File: src/rtl/ioexp_pkg.sv
// Shared definitions for the IOExpansion transmit path: control byte, ASCII bases,
// formatter FSM states and the nibble-to-hex-character helper.
package ioexp_pkg;

    localparam logic [7:0] CLEAR_CHAR       = 8'h07;
    localparam logic [7:0] ASCII_DIGIT_BASE = 8'h30;
    localparam logic [7:0] ASCII_UPPER_BASE = 8'h41;
    localparam logic [7:0] ASCII_LOWER_BASE = 8'h61;

    typedef enum logic [1:0] {
        IDLE  = 2'd0,
        CLEAR = 2'd1,
        SEND  = 2'd2
    } tx_state_t;

    function automatic logic [7:0] nib_to_ascii(input logic [3:0] nib, input logic upper);
        logic [7:0] nib8;
        nib8 = {4'h0, nib};
        if (nib < 4'd10)
            return ASCII_DIGIT_BASE + nib8;
        else if (upper)
            return ASCII_UPPER_BASE + nib8 - 8'd10;
        else
            return ASCII_LOWER_BASE + nib8 - 8'd10;
    endfunction

endpackage

File: src/rtl/hex_word_tx_if.sv
// Result-word / TX-FIFO side signals of the hex word formatter.
interface hex_word_tx_if #(
    parameter int WORD_W = 32
);
    logic [WORD_W-1:0] word_in;
    logic              resend;
    logic              tx_fifo_full;
    logic [7:0]        tx_din;
    logic              tx_write_en;
    logic              busy;
    logic              word_sent;

    modport master (
        output word_in, resend, tx_fifo_full,
        input  tx_din, tx_write_en, busy, word_sent
    );

    modport slave (
        input  word_in, resend, tx_fifo_full,
        output tx_din, tx_write_en, busy, word_sent
    );
endinterface

File: src/rtl/hex_serializer.sv
// Holds the captured word and the character index; presents the ASCII hex
// character of the current nibble, most-significant nibble first.
module hex_serializer
    import ioexp_pkg::*;
#(
    parameter int WORD_W    = 32,
    parameter bit UPPERCASE = 1'b1
) (
    input  logic              clk,
    input  logic              rst,
    input  logic              load,
    input  logic [WORD_W-1:0] load_word,
    input  logic              advance,
    output logic [7:0]        ascii,
    output logic              idx_last
);
    localparam int NIB_N = WORD_W / 4;
    localparam int IDX_W = (NIB_N > 1) ? $clog2(NIB_N) : 1;

    logic [WORD_W-1:0] snap_reg;
    logic [IDX_W-1:0]  idx_reg;
    logic [3:0]        nibs [NIB_N];

    // nibs[0] is the leftmost hex digit of the word
    generate
        for (genvar gi = 0; gi < NIB_N; gi++) begin : g_nib
            assign nibs[gi] = snap_reg[WORD_W-1-4*gi -: 4];
        end
    endgenerate

    assign idx_last = (idx_reg == IDX_W'(NIB_N - 1));
    assign ascii    = nib_to_ascii(nibs[idx_reg], UPPERCASE);

    always_ff @(posedge clk or negedge rst) begin
        if (!rst) begin
            snap_reg <= '0;
            idx_reg  <= '0;
        end else if (load) begin
            snap_reg <= load_word;
            idx_reg  <= '0;
        end else if (advance) begin
            idx_reg  <= idx_last ? '0 : idx_reg + 1'b1;
        end
    end

endmodule

File: src/rtl/hex_word_tx.sv
// Watches a result word and, on change or resend request, writes a clear byte
// followed by the word as hex characters into the UART TX FIFO.
module hex_word_tx #(
    parameter int         WORD_W     = 32,
    parameter logic [7:0] CLEAR_CHAR = 8'h07,
    parameter bit         UPPERCASE  = 1'b1
) (
    input  logic          clk,
    input  logic          rst,
    hex_word_tx_if.slave  bus
);
    import ioexp_pkg::*;

    tx_state_t         state_reg, state_next;
    logic [WORD_W-1:0] last_word_reg;
    logic              resend_pend_reg;
    logic              word_sent_reg;

    logic              start;
    logic              advance;
    logic              idx_last;
    logic [7:0]        char_ascii;
    logic [7:0]        tx_din_c;
    logic              tx_write_en_c;

    assign start = (state_reg == IDLE) &&
                   ((bus.word_in != last_word_reg) || resend_pend_reg || bus.resend);

    hex_serializer #(
        .WORD_W    (WORD_W),
        .UPPERCASE (UPPERCASE)
    ) u_ser (
        .clk       (clk),
        .rst       (rst),
        .load      (start),
        .load_word (bus.word_in),
        .advance   (advance),
        .ascii     (char_ascii),
        .idx_last  (idx_last)
    );

    always_comb begin
        state_next    = state_reg;
        tx_din_c      = 8'h00;
        tx_write_en_c = 1'b0;
        advance       = 1'b0;
        case (state_reg)
            IDLE: begin
                if (start)
                    state_next = CLEAR;
            end
            CLEAR: begin
                tx_din_c      = CLEAR_CHAR;
                tx_write_en_c = !bus.tx_fifo_full;
                if (!bus.tx_fifo_full)
                    state_next = SEND;
            end
            SEND: begin
                tx_din_c      = char_ascii;
                tx_write_en_c = !bus.tx_fifo_full;
                if (!bus.tx_fifo_full) begin
                    advance = 1'b1;
                    if (idx_last)
                        state_next = IDLE;
                end
            end
            default: state_next = IDLE;
        endcase
    end

    always_ff @(posedge clk or negedge rst) begin
        if (!rst) begin
            state_reg       <= IDLE;
            last_word_reg   <= '0;
            resend_pend_reg <= 1'b0;
            word_sent_reg   <= 1'b0;
        end else begin
            state_reg     <= state_next;
            word_sent_reg <= advance && idx_last;
            if (start)
                last_word_reg <= bus.word_in;
            // a request arriving mid-frame is remembered and served on return to IDLE
            resend_pend_reg <= start ? 1'b0 : (resend_pend_reg | bus.resend);
        end
    end

    assign bus.tx_din      = tx_din_c;
    assign bus.tx_write_en = tx_write_en_c;
    assign bus.busy        = (state_reg != IDLE);
    assign bus.word_sent   = word_sent_reg;

endmodule
File: src/flat_wrapper.sv
// flat-port wrapper written by rule: the top's interface ports become plain ports
module hex_word_tx_flat import ioexp_pkg::*;
#(
    parameter int         WORD_W     = 32,
    parameter logic [7:0] CLEAR_CHAR = 8'h07,
    parameter bit         UPPERCASE  = 1'b1
)
  (clk, rst, bus_word_in, bus_resend, bus_tx_fifo_full, bus_tx_din, bus_tx_write_en, bus_busy, bus_word_sent);
  hex_word_tx_if #(.WORD_W(WORD_W)) bus_i ();
  input  logic clk;
  input  logic rst;
  input wire logic [$bits(bus_i.word_in)-1:0] bus_word_in;
  input wire logic [$bits(bus_i.resend)-1:0] bus_resend;
  input wire logic [$bits(bus_i.tx_fifo_full)-1:0] bus_tx_fifo_full;
  output wire logic [$bits(bus_i.tx_din)-1:0] bus_tx_din;
  output wire logic [$bits(bus_i.tx_write_en)-1:0] bus_tx_write_en;
  output wire logic [$bits(bus_i.busy)-1:0] bus_busy;
  output wire logic [$bits(bus_i.word_sent)-1:0] bus_word_sent;
  assign bus_i.word_in = bus_word_in;
  assign bus_i.resend = bus_resend;
  assign bus_i.tx_fifo_full = bus_tx_fifo_full;
  assign bus_tx_din = bus_i.tx_din;
  assign bus_tx_write_en = bus_i.tx_write_en;
  assign bus_busy = bus_i.busy;
  assign bus_word_sent = bus_i.word_sent;
  hex_word_tx #(.WORD_W(WORD_W), .CLEAR_CHAR(CLEAR_CHAR), .UPPERCASE(UPPERCASE)) u_core (.clk(clk), .rst(rst), .bus(bus_i));
endmodule
File: config.mk
export PLATFORM = asap7
export DESIGN_NAME = hex_word_tx_flat
export DESIGN_NICKNAME = d
export VERILOG_FILES = /design/src/rtl/ioexp_pkg.sv /design/src/rtl/hex_word_tx_if.sv /design/src/rtl/hex_serializer.sv /design/src/rtl/hex_word_tx.sv /design/src/flat_wrapper.sv
export SDC_FILE = /design/constraint.sdc
export NUM_CORES = 1
export LEC_CHECK = 0
export ABC_AREA = 1
export BUFFER_PORTS_ARGS = -buffer_cell BUFx4_ASAP7_75t_R
export CAP_MARGIN = 30
export CORE_MARGIN = 1
export CORE_UTILIZATION = 50
export CORNER = TC
export CTS_BUF_LIST = BUFx16f_ASAP7_75t_R
export DETAILED_ROUTE_END_ITERATION = 16
export GPL_TIMING_DRIVEN = 0
export HOLD_SLACK_MARGIN = 8.0
export PLACE_DENSITY = 0.76
export SLEW_MARGIN = 20
export SYNTH_ARGS = -nofsm -noshare
export SYNTH_HDL_FRONTEND = slang
export SYNTH_HIERARCHICAL = 1
export SYNTH_MINIMUM_KEEP_SIZE = 0
export SYNTH_SLANG_ARGS = --single-unit
File: constraint.sdc
# times in ps, capacitances in fF
create_clock -name clk -period 970 [get_ports clk]
set_input_delay 194 -clock clk [delete_from_list [all_inputs] [get_ports clk]]
set_output_delay 194 -clock clk [all_outputs]
set_load 5 [all_outputs]
==> impl_summary.txt, run 1 <==
----------------------------------------------------
[Final layout]
  N_diodes ... 0
  Growth of design area from synthesis to finish ... 19.1%
  Final net count ... 679
  Sequential cell area ... 26.9 um2
  Area used by multi-input combinational logic ... 38.6 um2
  Share of cells above drive strength 1 ... 25.3%
  Filler cell count in the final layout ... 733
  Count of placed standard cells in the final layout, fillers left out ... 736

[Die]
  CORE AREA ... 142 um2
  Die Ht ... 14.0 um
  I/O pin total ... 47
  Area of the die ... 197 um2
  Initial Utilization ... 50.8%
  Cell row count ... 44
  Die width ... 14.0 um

[Worst setup path]
  Critical Path Source Type ... flop
  Maximum fanout along the worst path ... 10
  Reg2Reg Setup Slack ... 584 ps
  Required arrival time at the worst endpoint ... 776 ps
  Critical register-to-register path endpoint ... u_core/u_ser/nibs[20]
  Category of the most critical setup path ... flop to primary output
  Kind of end point of the critical path ... primary output
  Depth of the most critical reg-to-reg path ... 13
  Arrival time reported for the critical path endpoint ... 353 ps
  R2r startpoint ... u_core/last_word_reg[20]

[Synth]
  Count of unique library cells instantiated by Yosys ... 31
  Top cell type's share of synthesized area ... 37.2%
  Post-synthesis area per instance ... 0.140 um2
  Fraction of the mapped netlist area in compound gates ... 9.77%
  Largest cells by area after synthesis ... DFFASRHQNx1, NAND2x1, NOR2x1
  Simple-gate portion of the synthesized area ... 35.3%
  Synthesized-area fraction occupied by adder cells ... 0%
  Number of cells produced by synthesis ... 518
  Dominant register cell in the synthesized netlist ... DFFASRHQNx1
  Ys async rst share ... 100%
  Yosys reg bits ... 71
  Most common cell in the netlist ... NAND2x1
  Total standard cell area after synthesis ... 72.4 um2
  Cell taking the most area after synthesis ... DFFASRHQNx1
  Sequential-to-total area share from yosys stat ... 37.2%
  Dominant combinational cell family by area after synthesis ... simple AND/OR/NAND/NOR gates
  Warning count from the yosys run ... 34
  Xor/xnor share of the synthesized area ... 8.32%
  Top cells by count, synth ... NAND2x1, NOR2x1, DFFASRHQNx1, INVx1, NAND2x2

[Detailed routing]
  Drt pass-1 iters ... 3
  Via-to-Cell Ratio ... 6.06
  Routed wire length ... 1250 um
  Mean routed wirelength per cell ... 1.70 um
  Post-route ant nets ... 0
  DRC violations left ... 0
  Total vias in the final route ... 4,462
  1st-iter DRT viols ... 119

[STA]
  Period utilization ... 56.3%
  Final min period ... 547 ps
  Max-slew violation count ... 0
  Max transition margin ... 35.7%
  Maximum achievable frequency ... 1830 MHz
  Final setup violating endpoints ... 0
  Total Neg Setup Slack ... 0 ps
  Unrepaired setup endpoints after global routing ... false
  Skew final ... 3.40 ps
  Number of endpoints with negative hold slack in the final report ... 0
  Slew at the pin closest to its max-slew limit ... 206 ps

[Pwr]
  Static leakage ... 61.3 nW
  Pwr Density ... 7330 nW/um2
  Peak ir drop on the vdd network ... 1.85 mV
  Overall power consumption ... 632 uW

[Worst hold path]
  End of the worst hold path ... u_core/resend_pend_reg
  Class of the tightest hold or removal check ... flop to flop
  Worst hold path startpoint ... u_core/resend_pend_reg
  Hold depth ... 3

[GRT]
  Aggregate global-route resource usage ... 8.24%
  Remaining global-route overflow ... 0
  Vias in the first global route ... 4,328
  Largest net degree at the start of global routing ... 72
  Global-route wire length before repair ... 2050 um

[Flow run]
  Number of violations of the max-capacitance limit ... 0

[Clocking]
  Maximum root-to-sink buffer count ... 2
  Clock Pin Slew Worst Setup and Hold Paths ... 12 ps
  Sinks on the clock net ... 71
  TritonCTS clock tree ... built
  Maximum level of the CTS H-tree ... 3
  Later-pin clock latency in the skew report ... 48 ps
  Clock tree root driver cell ... BUFx16f
  CTS Hold Buffers Added ... 0
  Total of cells resized after clock tree synthesis ... 0
  Inserted Clock Buffers ... 9
  Number of post-CTS setup repair buffers ... 0

[Placement]
  Placed insts ... 720
  Final weighted congestion in routability-driven placement ... 0.527
  DP HPWL ... 964 um
  Port Buf Inserts ... 45

[Run status]
  Run status ... finished, final reports clean

----------------------------------------------------
-- placed cells by master, fill, tap and decap left out, types with 7 or more instances in the layout --
cell	Yosys	routed
DFFASRHQNx1	71	71
NOR2x1	72	72
AO21x1	36	36
BUFx12f	8	8
XNOR2x1	16	16
TIEHIx1	2	71
NAND2x2	39	39
INVx1	59	59
NAND3x1	10	10
AOI21x1	17	17
OAI21x1	12	12
XOR2x2	8	8
BUFx4	0	45
XNOR2x2	11	11
BUFx2	10	10
NAND2x1	106	106
AND3x1	9	9
BUFx16f	0	9
AND2x2	7	7
-- how the worst max path moves through the flow --
stage / start / endpoint / cells past startpoint
2_1_floorplan: bus_word_in[20] / u_core/u_ser/nibs[29] / 13
3_3_place_gp: bus_word_in[20] / u_core/u_ser/nibs[20] / 14
3_5_place_dp: bus_word_in[25] / u_core/u_ser/nibs[20] / 14
4_1_cts: u_core/u_ser/idx_reg[0] / bus_tx_din[5] / 12
5_1_grt: u_core/u_ser/idx_reg[0] / bus_tx_din[5] / 12
6_report: u_core/u_ser/idx_reg[0] / bus_tx_din[5] / 12
-- critical path: stages (launching register included) --
cell and delay [ps]:
DFFASRHQNx1 66, BUFx12f 27, INVx11 16, BUFx12f 23
NOR2x1 12, OAI21x1 16, AOI21x1 13, NOR2x1 15
AOI21x1 19, INVx1 16, BUFx2 20, AND3x1 23
BUFx4 29
-- per-stage QoR --
stage               worst slack [ps]  hold slack (ps)  area, um2  util (%)
finish                           423             73.2       86.2      60.5
floorplan                        493             68.8       75.4         -
global placement                 440             71.6       82.5      58.0
detailed placement               436             73.0       82.5      58.0
global route                     409             77.3       86.2      60.5
CTS                              426             73.2       86.2      60.5
-- final cells by class --
type	instances	area share [%]
buffer	24	4.23
inverter	63	3.52
tie	72	3.65
clock buffer	9	3.35
multi-input combinational	357	44.8
sequential	71	31.2
clock inverter	7	0.896
timing repair buffer	45	5.33
tap	88	2.98
-- layer usage --
layer  routed length [um]  global-route usage, %  up-vias
M7                      0                      0        -
M6                      0                      0        0
M5                     37                   2.65        0
M4                     82                   2.07       38
M3                    644                   17.2      200
M2                    490                   18.2     2512
M1                      -                      -     1712
-- power breakdown --
group	internal (mW)	switching, mW
clock network	0.0666	0.0421
logic	0.149	0.190
registers	0.146	0.0385
-- kinds of logic (layout without fill, tap and decap cells) --
| group | after synthesis | in the layout |
|---|---|---|
| buffers and inverters | 87 | 148 |
| XOR/XNOR | 36 | 36 |
| AO/OA/AOI/OAI | 70 | 70 |
| AND/OR/NAND/NOR | 251 | 251 |
| flip-flops | 71 | 71 |
| other | 3 | 72 |
Note: power is estimated with default switching activity, not from simulation.
==> run 2: changes to the inputs <==
- ABC_AREA: 1 -> 0
- PLACE_DENSITY: 0.76 -> 0.8
- clock period: 970 -> 470 ps (I/O delays scaled with it)
==> impl_summary.txt, run 2 <==
----------------------------------------------------
[Run status]
  Run status ... finished, final reports clean

[Detailed routing]
  DRC violations left ... 0
  Via-to-Cell Ratio ... 6.69
  Mean routed wirelength per cell ... 1.94 um
  Drt pass-1 iters ... 3
  1st-iter DRT viols ... 111
  Total routed wire length on the M2 layer ... 439 um
  Detailed-routed wire length on M3 ... 602 um
  Total M4 wirelength after detailed routing ... 98 um
  Routed wire length ... 1180 um
  Post-route ant nets ... 0
  Total vias in the final route ... 4,089

[Final layout]
  Final net count ... 565
  Growth of design area from synthesis to finish ... 22.8%
  Most frequent cells in the layout ... DFFASRHQNx1, TIEHIx1, INVx1
  N_diodes ... 0
  Share of cells above drive strength 1 ... 32.6%
  Filler cell count in the final layout ... 590
  Utilization after layout ... 62.9%

[Worst setup path]
  Maximum fanout along the worst path ... 7
  Category of the most critical setup path ... flop to primary output
  Critical Path Source Type ... flop
  Required arrival time at the worst endpoint ... 376 ps
  Kind of end point of the critical path ... primary output
  Arrival time reported for the critical path endpoint ... 367 ps

[Placement]
  Final weighted congestion in routability-driven placement ... 0.558
  Port Buf Inserts ... 45
  DP HPWL ... 891 um

[Synth]
  Post-synthesis area per instance ... 0.143 um2
  Count of unique library cells instantiated by Yosys ... 36
  Yosys reg bits ... 71
  Most common cell in the netlist ... DFFASRHQNx1
  Cell taking the most area after synthesis ... DFFASRHQNx1
  Top cells by count, synth ... DFFASRHQNx1, INVx1, AO21x1, AND3x1, NOR2x1
  Dominant register cell in the synthesized netlist ... DFFASRHQNx1
  Number of cells produced by synthesis ... 404
  Largest cells by area after synthesis ... DFFASRHQNx1, AO21x1, XNOR2x2
  Ys async rst share ... 100%
  Top cell type's share of synthesized area ... 46.6%
  Sequential-to-total area share from yosys stat ... 46.6%
  Total standard cell area after synthesis ... 57.7 um2
  Warning count from the yosys run ... 34

[STA]
  Number of endpoints with negative hold slack in the final report ... 0
  Final setup violating endpoints ... 0
  Unrepaired setup endpoints after global routing ... false
  Maximum achievable frequency ... 2170 MHz
  Period utilization ... 98.2%
  Skew final ... 2.97 ps
  Max-slew violation count ... 0
  Max transition margin ... 42.6%
  Total Neg Setup Slack ... 0 ps
  Final min period ... 461 ps
  Slew at the pin closest to its max-slew limit ... 184 ps

[Clocking]
  Total of cells resized after clock tree synthesis ... 0
  Maximum level of the CTS H-tree ... 3
  Clock Pin Slew Worst Setup and Hold Paths ... 10 ps
  Number of post-CTS setup repair buffers ... 0
  CTS Hold Buffers Added ... 0
  TritonCTS clock tree ... built
  Clock tree root driver cell ... BUFx16f
  Sinks on the clock net ... 71
  Later-pin clock latency in the skew report ... 46 ps
  Maximum root-to-sink buffer count ... 2
  Inserted Clock Buffers ... 9

[Die]
  Cell row count ... 39
  CORE AREA ... 113 um2
  I/O pin total ... 47
  Area of the die ... 162 um2
  Die width ... 12.7 um
  Die Ht ... 12.7 um
  Initial Utilization ... 51.3%

[GRT]
  Vias in the first global route ... 3,726
  Largest net degree at the start of global routing ... 72
  Aggregate global-route resource usage ... 9.04%
  Global-route wire length before repair ... 1860 um
  Remaining global-route overflow ... 0

[Pwr]
  Pwr Density ... 15,900 nW/um2
  Static leakage ... 49.7 nW
  Peak ir drop on the vdd network ... 6.33 mV
  Overall power consumption ... 1.13 mW

[Worst hold path]
  Class of the tightest hold or removal check ... flop to flop

[Flow run]
  Number of violations of the max-capacitance limit ... 0

----------------------------------------------------
-- run 2: changes by cell type in the layout (fill, tap and decap cells not counted), moves of 26 or more --
cell,change
NAND2x1,-86
NOR2x1,-40
NAND2x2,-38
AND3x1,+26
AO21x2,+26
-- run 2: layer usage --
layer	part of all wire, %	track usage (%)	vias up
M6	0	0	0
M5	3.6	3.35	0
M4	8.3	2.00	42
M1	-	-	1509
M3	51	18.6	266
M2	37	20.4	2272
M7	0	0	-
-- run 2: worst paths after layout --
kind | start | cells after the start | slack [ps] | end
max | u_core/u_ser/idx_reg[1] | 8 | 9 | bus_tx_din[5]
min | u_core/u_ser/nibs[3] | 2 | 70 | u_core/u_ser/nibs[3]
max reg2reg | u_core/last_word_reg[31] | 9 | 52 | u_core/u_ser/nibs[24]
min reg2reg | u_core/u_ser/nibs[3] | 2 | 70 | u_core/u_ser/nibs[3]
max in group asynchronous | rst | 1 | 345 | u_core/last_word_reg[31]
min in group asynchronous | rst | 1 | 71 | u_core/last_word_reg[7]
-- run 2: final cells by class --
| type | count | area [um2] | area share, % |
|---|---|---|---|
| timing repair buffer | 45 | 4.59 | 6.48 |
| clock inverter | 6 | 0.365 | 0.515 |
| tie | 72 | 3.15 | 4.45 |
| sequential | 71 | 26.9 | 38.0 |
| clock buffer | 9 | 2.89 | 4.07 |
| multi-input combinational | 255 | 26.1 | 36.8 |
| tap | 78 | 2.27 | 3.21 |
| buffer | 23 | 2.27 | 3.21 |
| inverter | 52 | 2.32 | 3.27 |
-- run 2: critical path: stages, from the launching register on --
cell and delay [ps]:
DFFASRHQNx1 75, INVx2 32, NOR2x1 23, OA211x2 40, OR3x2 42, OAI21x1 27
BUFx2 26, AND3x1 23, BUFx4 29
-- run 2: per-stage QoR --
| step | cell area, um2 | hold WS (ps) | cells | setup WS (ps) |
|---|---|---|---|---|
| 3_3_place_gp | 67.6 | 69.6 | 596 | 11.3 |
| 6_report | 70.8 | 70.1 | 611 | 8.67 |
| 3_5_place_dp | 67.6 | 70.0 | 596 | 8.85 |
| 4_1_cts | 70.8 | 70.4 | 611 | 11.2 |
| 5_1_grt | 70.8 | 72.2 | 611 | 0.475 |
| 2_1_floorplan | 60.7 | 67.7 | 473 | 71.1 |
-- run 2: cells by family after synthesis --
group	share of synthesized area (%)
simple gates	19.3
flops	46.6
other cells	0.227
buf+inv	7.96
compound gates	18.7
xor+xnor	7.25
-- run 2: report_power, final --
group          leakage (nW)  internal [mW]  total, mW  switching [mW]
logic                  32.6          0.287      0.550           0.263
registers              12.1          0.302      0.367          0.0649
clock network          4.94          0.134      0.212          0.0778
==> run 3: changes to the inputs <==
- CORE_UTILIZATION: 50 -> 52
- PLACE_DENSITY: 0.8 -> 0.84
- SYNTH_HIERARCHICAL: 1 -> default
- SYNTH_MINIMUM_KEEP_SIZE: 0 -> default
==> impl_summary.txt, run 3 <==
----------------------------------------------------
[Run status]
  Run status ... finished, final reports clean

[Synth]
  Total standard cell area after synthesis ... 37.7 um2
  Most common cell in the netlist ... DFFASRHQNx1
  Top cell type's share of synthesized area ... 39.2%
  Largest cells by area after synthesis ... DFFASRHQNx1, NOR2x1, XNOR2x2
  Sequential-to-total area share from yosys stat ... 39.2%
  Number of cells produced by synthesis ... 269
  Warning count from the yosys run ... 1
  Yosys reg bits ... 39
  Count of unique library cells instantiated by Yosys ... 33
  Ys async rst share ... 100%
  Dominant register cell in the synthesized netlist ... DFFASRHQNx1
  Post-synthesis area per instance ... 0.140 um2
  Top cells by count, synth ... DFFASRHQNx1, NOR2x1, INVx1, AO21x1, NAND2x1
  Cell taking the most area after synthesis ... DFFASRHQNx1

[Detailed routing]
  Total vias in the final route ... 2,790
  Drt pass-1 iters ... 2
  Detailed-routed wire length on M3 ... 405 um
  1st-iter DRT viols ... 61
  Post-route ant nets ... 0
  Total routed wire length on the M2 layer ... 280 um
  DRC violations left ... 0
  Mean routed wirelength per cell ... 1.86 um
  Total M4 wirelength after detailed routing ... 72 um
  Via-to-Cell Ratio ... 6.60
  Routed wire length ... 786 um

[Clocking]
  Clock Pin Slew Worst Setup and Hold Paths ... 10 ps
  Maximum level of the CTS H-tree ... 2
  Inserted Clock Buffers ... 5
  Clock tree root driver cell ... BUFx16f
  Later-pin clock latency in the skew report ... 40 ps
  TritonCTS clock tree ... built
  CTS Hold Buffers Added ... 0
  Sinks on the clock net ... 39
  Maximum root-to-sink buffer count ... 2

[Worst setup path]
  Slowest stage cell, crit path ... DFFASRHQNx1
  Critical Path Source Type ... flop
  Arrival time reported for the critical path endpoint ... 369 ps
  Category of the most critical setup path ... flop to primary output
  Kind of end point of the critical path ... primary output
  Required arrival time at the worst endpoint ... 376 ps
  Maximum fanout along the worst path ... 10
  CP top delay family ... simple AND/OR/NAND/NOR gates
  Critical path's largest stage delay ... 76 ps
  Buffer and inverter count on the worst path ... 2
  Cells along the critical path ... BUFx2 -> OA211x2 -> OR3x1 -> AND2x2 -> AND2x2 -> AND4x1 -> OR3x1 -> BUFx4

[STA]
  Final setup violating endpoints ... 0
  Maximum achievable frequency ... 2160 MHz
  Period utilization ... 98.5%
  Max transition margin ... 70.0%
  Slew at the pin closest to its max-slew limit ... 95.9 ps
  Worst setup margin ... 7.27 ps
  Number of endpoints with negative hold slack in the final report ... 0
  Unrepaired setup endpoints after global routing ... false
  Final min period ... 463 ps
  Skew final ... 2.32 ps
  Max-slew violation count ... 0
  Total Neg Setup Slack ... 0 ps

[Final layout]
  Utilization after layout ... 67.4%
  Commonest non-fill, non-tap cell in the layout ... BUFx4
  Share of cells above drive strength 1 ... 38.2%
  N_diodes ... 0
  Max FFs per register ... 32
  Finished layout cell area ... 47.8 um2
  Growth of design area from synthesis to finish ... 26.9%
  Filler cell count in the final layout ... 387
  Most frequent cells in the layout ... BUFx4, DFFASRHQNx1, TIEHIx1
  Final net count ... 396

[Pwr]
  Overall power consumption ... 749 uW
  Static leakage ... 34.6 nW
  Peak ir drop on the vdd network ... 4.76 mV
  Pwr Density ... 15,700 nW/um2

[GRT]
  Remaining global-route overflow ... 0
  Aggregate global-route resource usage ... 9.06%
  Vias in the first global route ... 2,632
  Global-route wire length before repair ... 1250 um
  Largest net degree at the start of global routing ... 40

[Die]
  I/O pin total ... 47
  Initial Utilization ... 53.1%
  Die width ... 10.5 um
  Area of the die ... 111 um2
  Die Ht ... 10.5 um
  CORE AREA ... 71.0 um2
  Cell row count ... 31

[Worst hold path]
  Class of the tightest hold or removal check ... flop to flop

[Placement]
  DP HPWL ... 609 um
  Placed Instance Area ... 45.8 um2
  Worst setup slack after placement ... 35.6 ps
  Final weighted congestion in routability-driven placement ... 0.555
  Port Buf Inserts ... 45

[Flow run]
  Number of violations of the max-capacitance limit ... 0

----------------------------------------------------
==> run 3: changes by cell type in the layout (fill, tap and decap cells not counted), moves of 25 or more <==
cell	delta
INVx1	-25
TIEHIx1	-32
AND3x1	-32
AO21x1	-25
DFFASRHQNx1	-32
==> run 3: worst paths after layout <==
path                       slack (ps)               startpoint  depth (start not counted)                        to
setup reg to reg                  115  u_core.last_word_reg[4]                          8  u_core.last_word_reg[29]
setup / recovery                    7  u_core.u_ser.idx_reg[1]                          8             bus_tx_din[1]
max in group asynchronous         373                      rst                          1  u_core.last_word_reg[20]
min in group asynchronous          70                      rst                          1  u_core.last_word_reg[23]
hold / removal                     58   u_core.resend_pend_reg                          1    u_core.resend_pend_reg
hold reg to reg                    58   u_core.resend_pend_reg                          1    u_core.resend_pend_reg
==> run 3: kinds of logic after synthesis <==
group	Yosys count	share of synthesized area (%)
compound gates	71	20.3
xor+xnor	24	10.3
buf+inv	39	7.19
flops	39	39.2
other cells	2	0.232
simple gates	94	22.7
==> run 3: through the flow <==
| stage | instances | hold WS (ps) |
|---|---|---|
| 6_report | 423 | 57.6 |
| 5_1_grt | 423 | 58.0 |
| 4_1_cts | 423 | 57.5 |
| 3_5_place_dp | 414 | 57.7 |
| 3_3_place_gp | 414 | 57.0 |
| 2_1_floorplan | 307 | 55.0 |
==> run 3: layout make-up <==
type,count,area (um2),share of cell area [%]
multi-input combinational,189,20.2,42.2
sequential,39,14.8,30.9
timing repair buffer,46,4.68,9.78
tap,62,1.81,3.78
tie,40,1.75,3.66
buffer,14,1.72,3.60
clock buffer,5,1.60,3.35
inverter,25,1.11,2.32
clock inverter,3,0.190,0.396
==> run 3: power by group <==
part / total [mW] / leakage (nW) / internal, mW / switching, mW
Clock: 0.117 / 2.74 / 0.0753 / 0.0414
Combinational: 0.411 / 25.2 / 0.223 / 0.188
Sequential: 0.221 / 6.64 / 0.162 / 0.0588
==> run 3: layer usage <==
metal	global-route usage [%]	part of all wire [%]
M7	0	0
M6	0	0
M5	2.60	3.6
M4	2.76	9.2
M3	19.4	52
M2	19.3	36
==> run 3: repair_timing <==
item,4_1_cts,5_1_grt
setup buffers,1,0
pin swaps,0,1
setup endpoints to repair,1,2
resized for setup,3,4
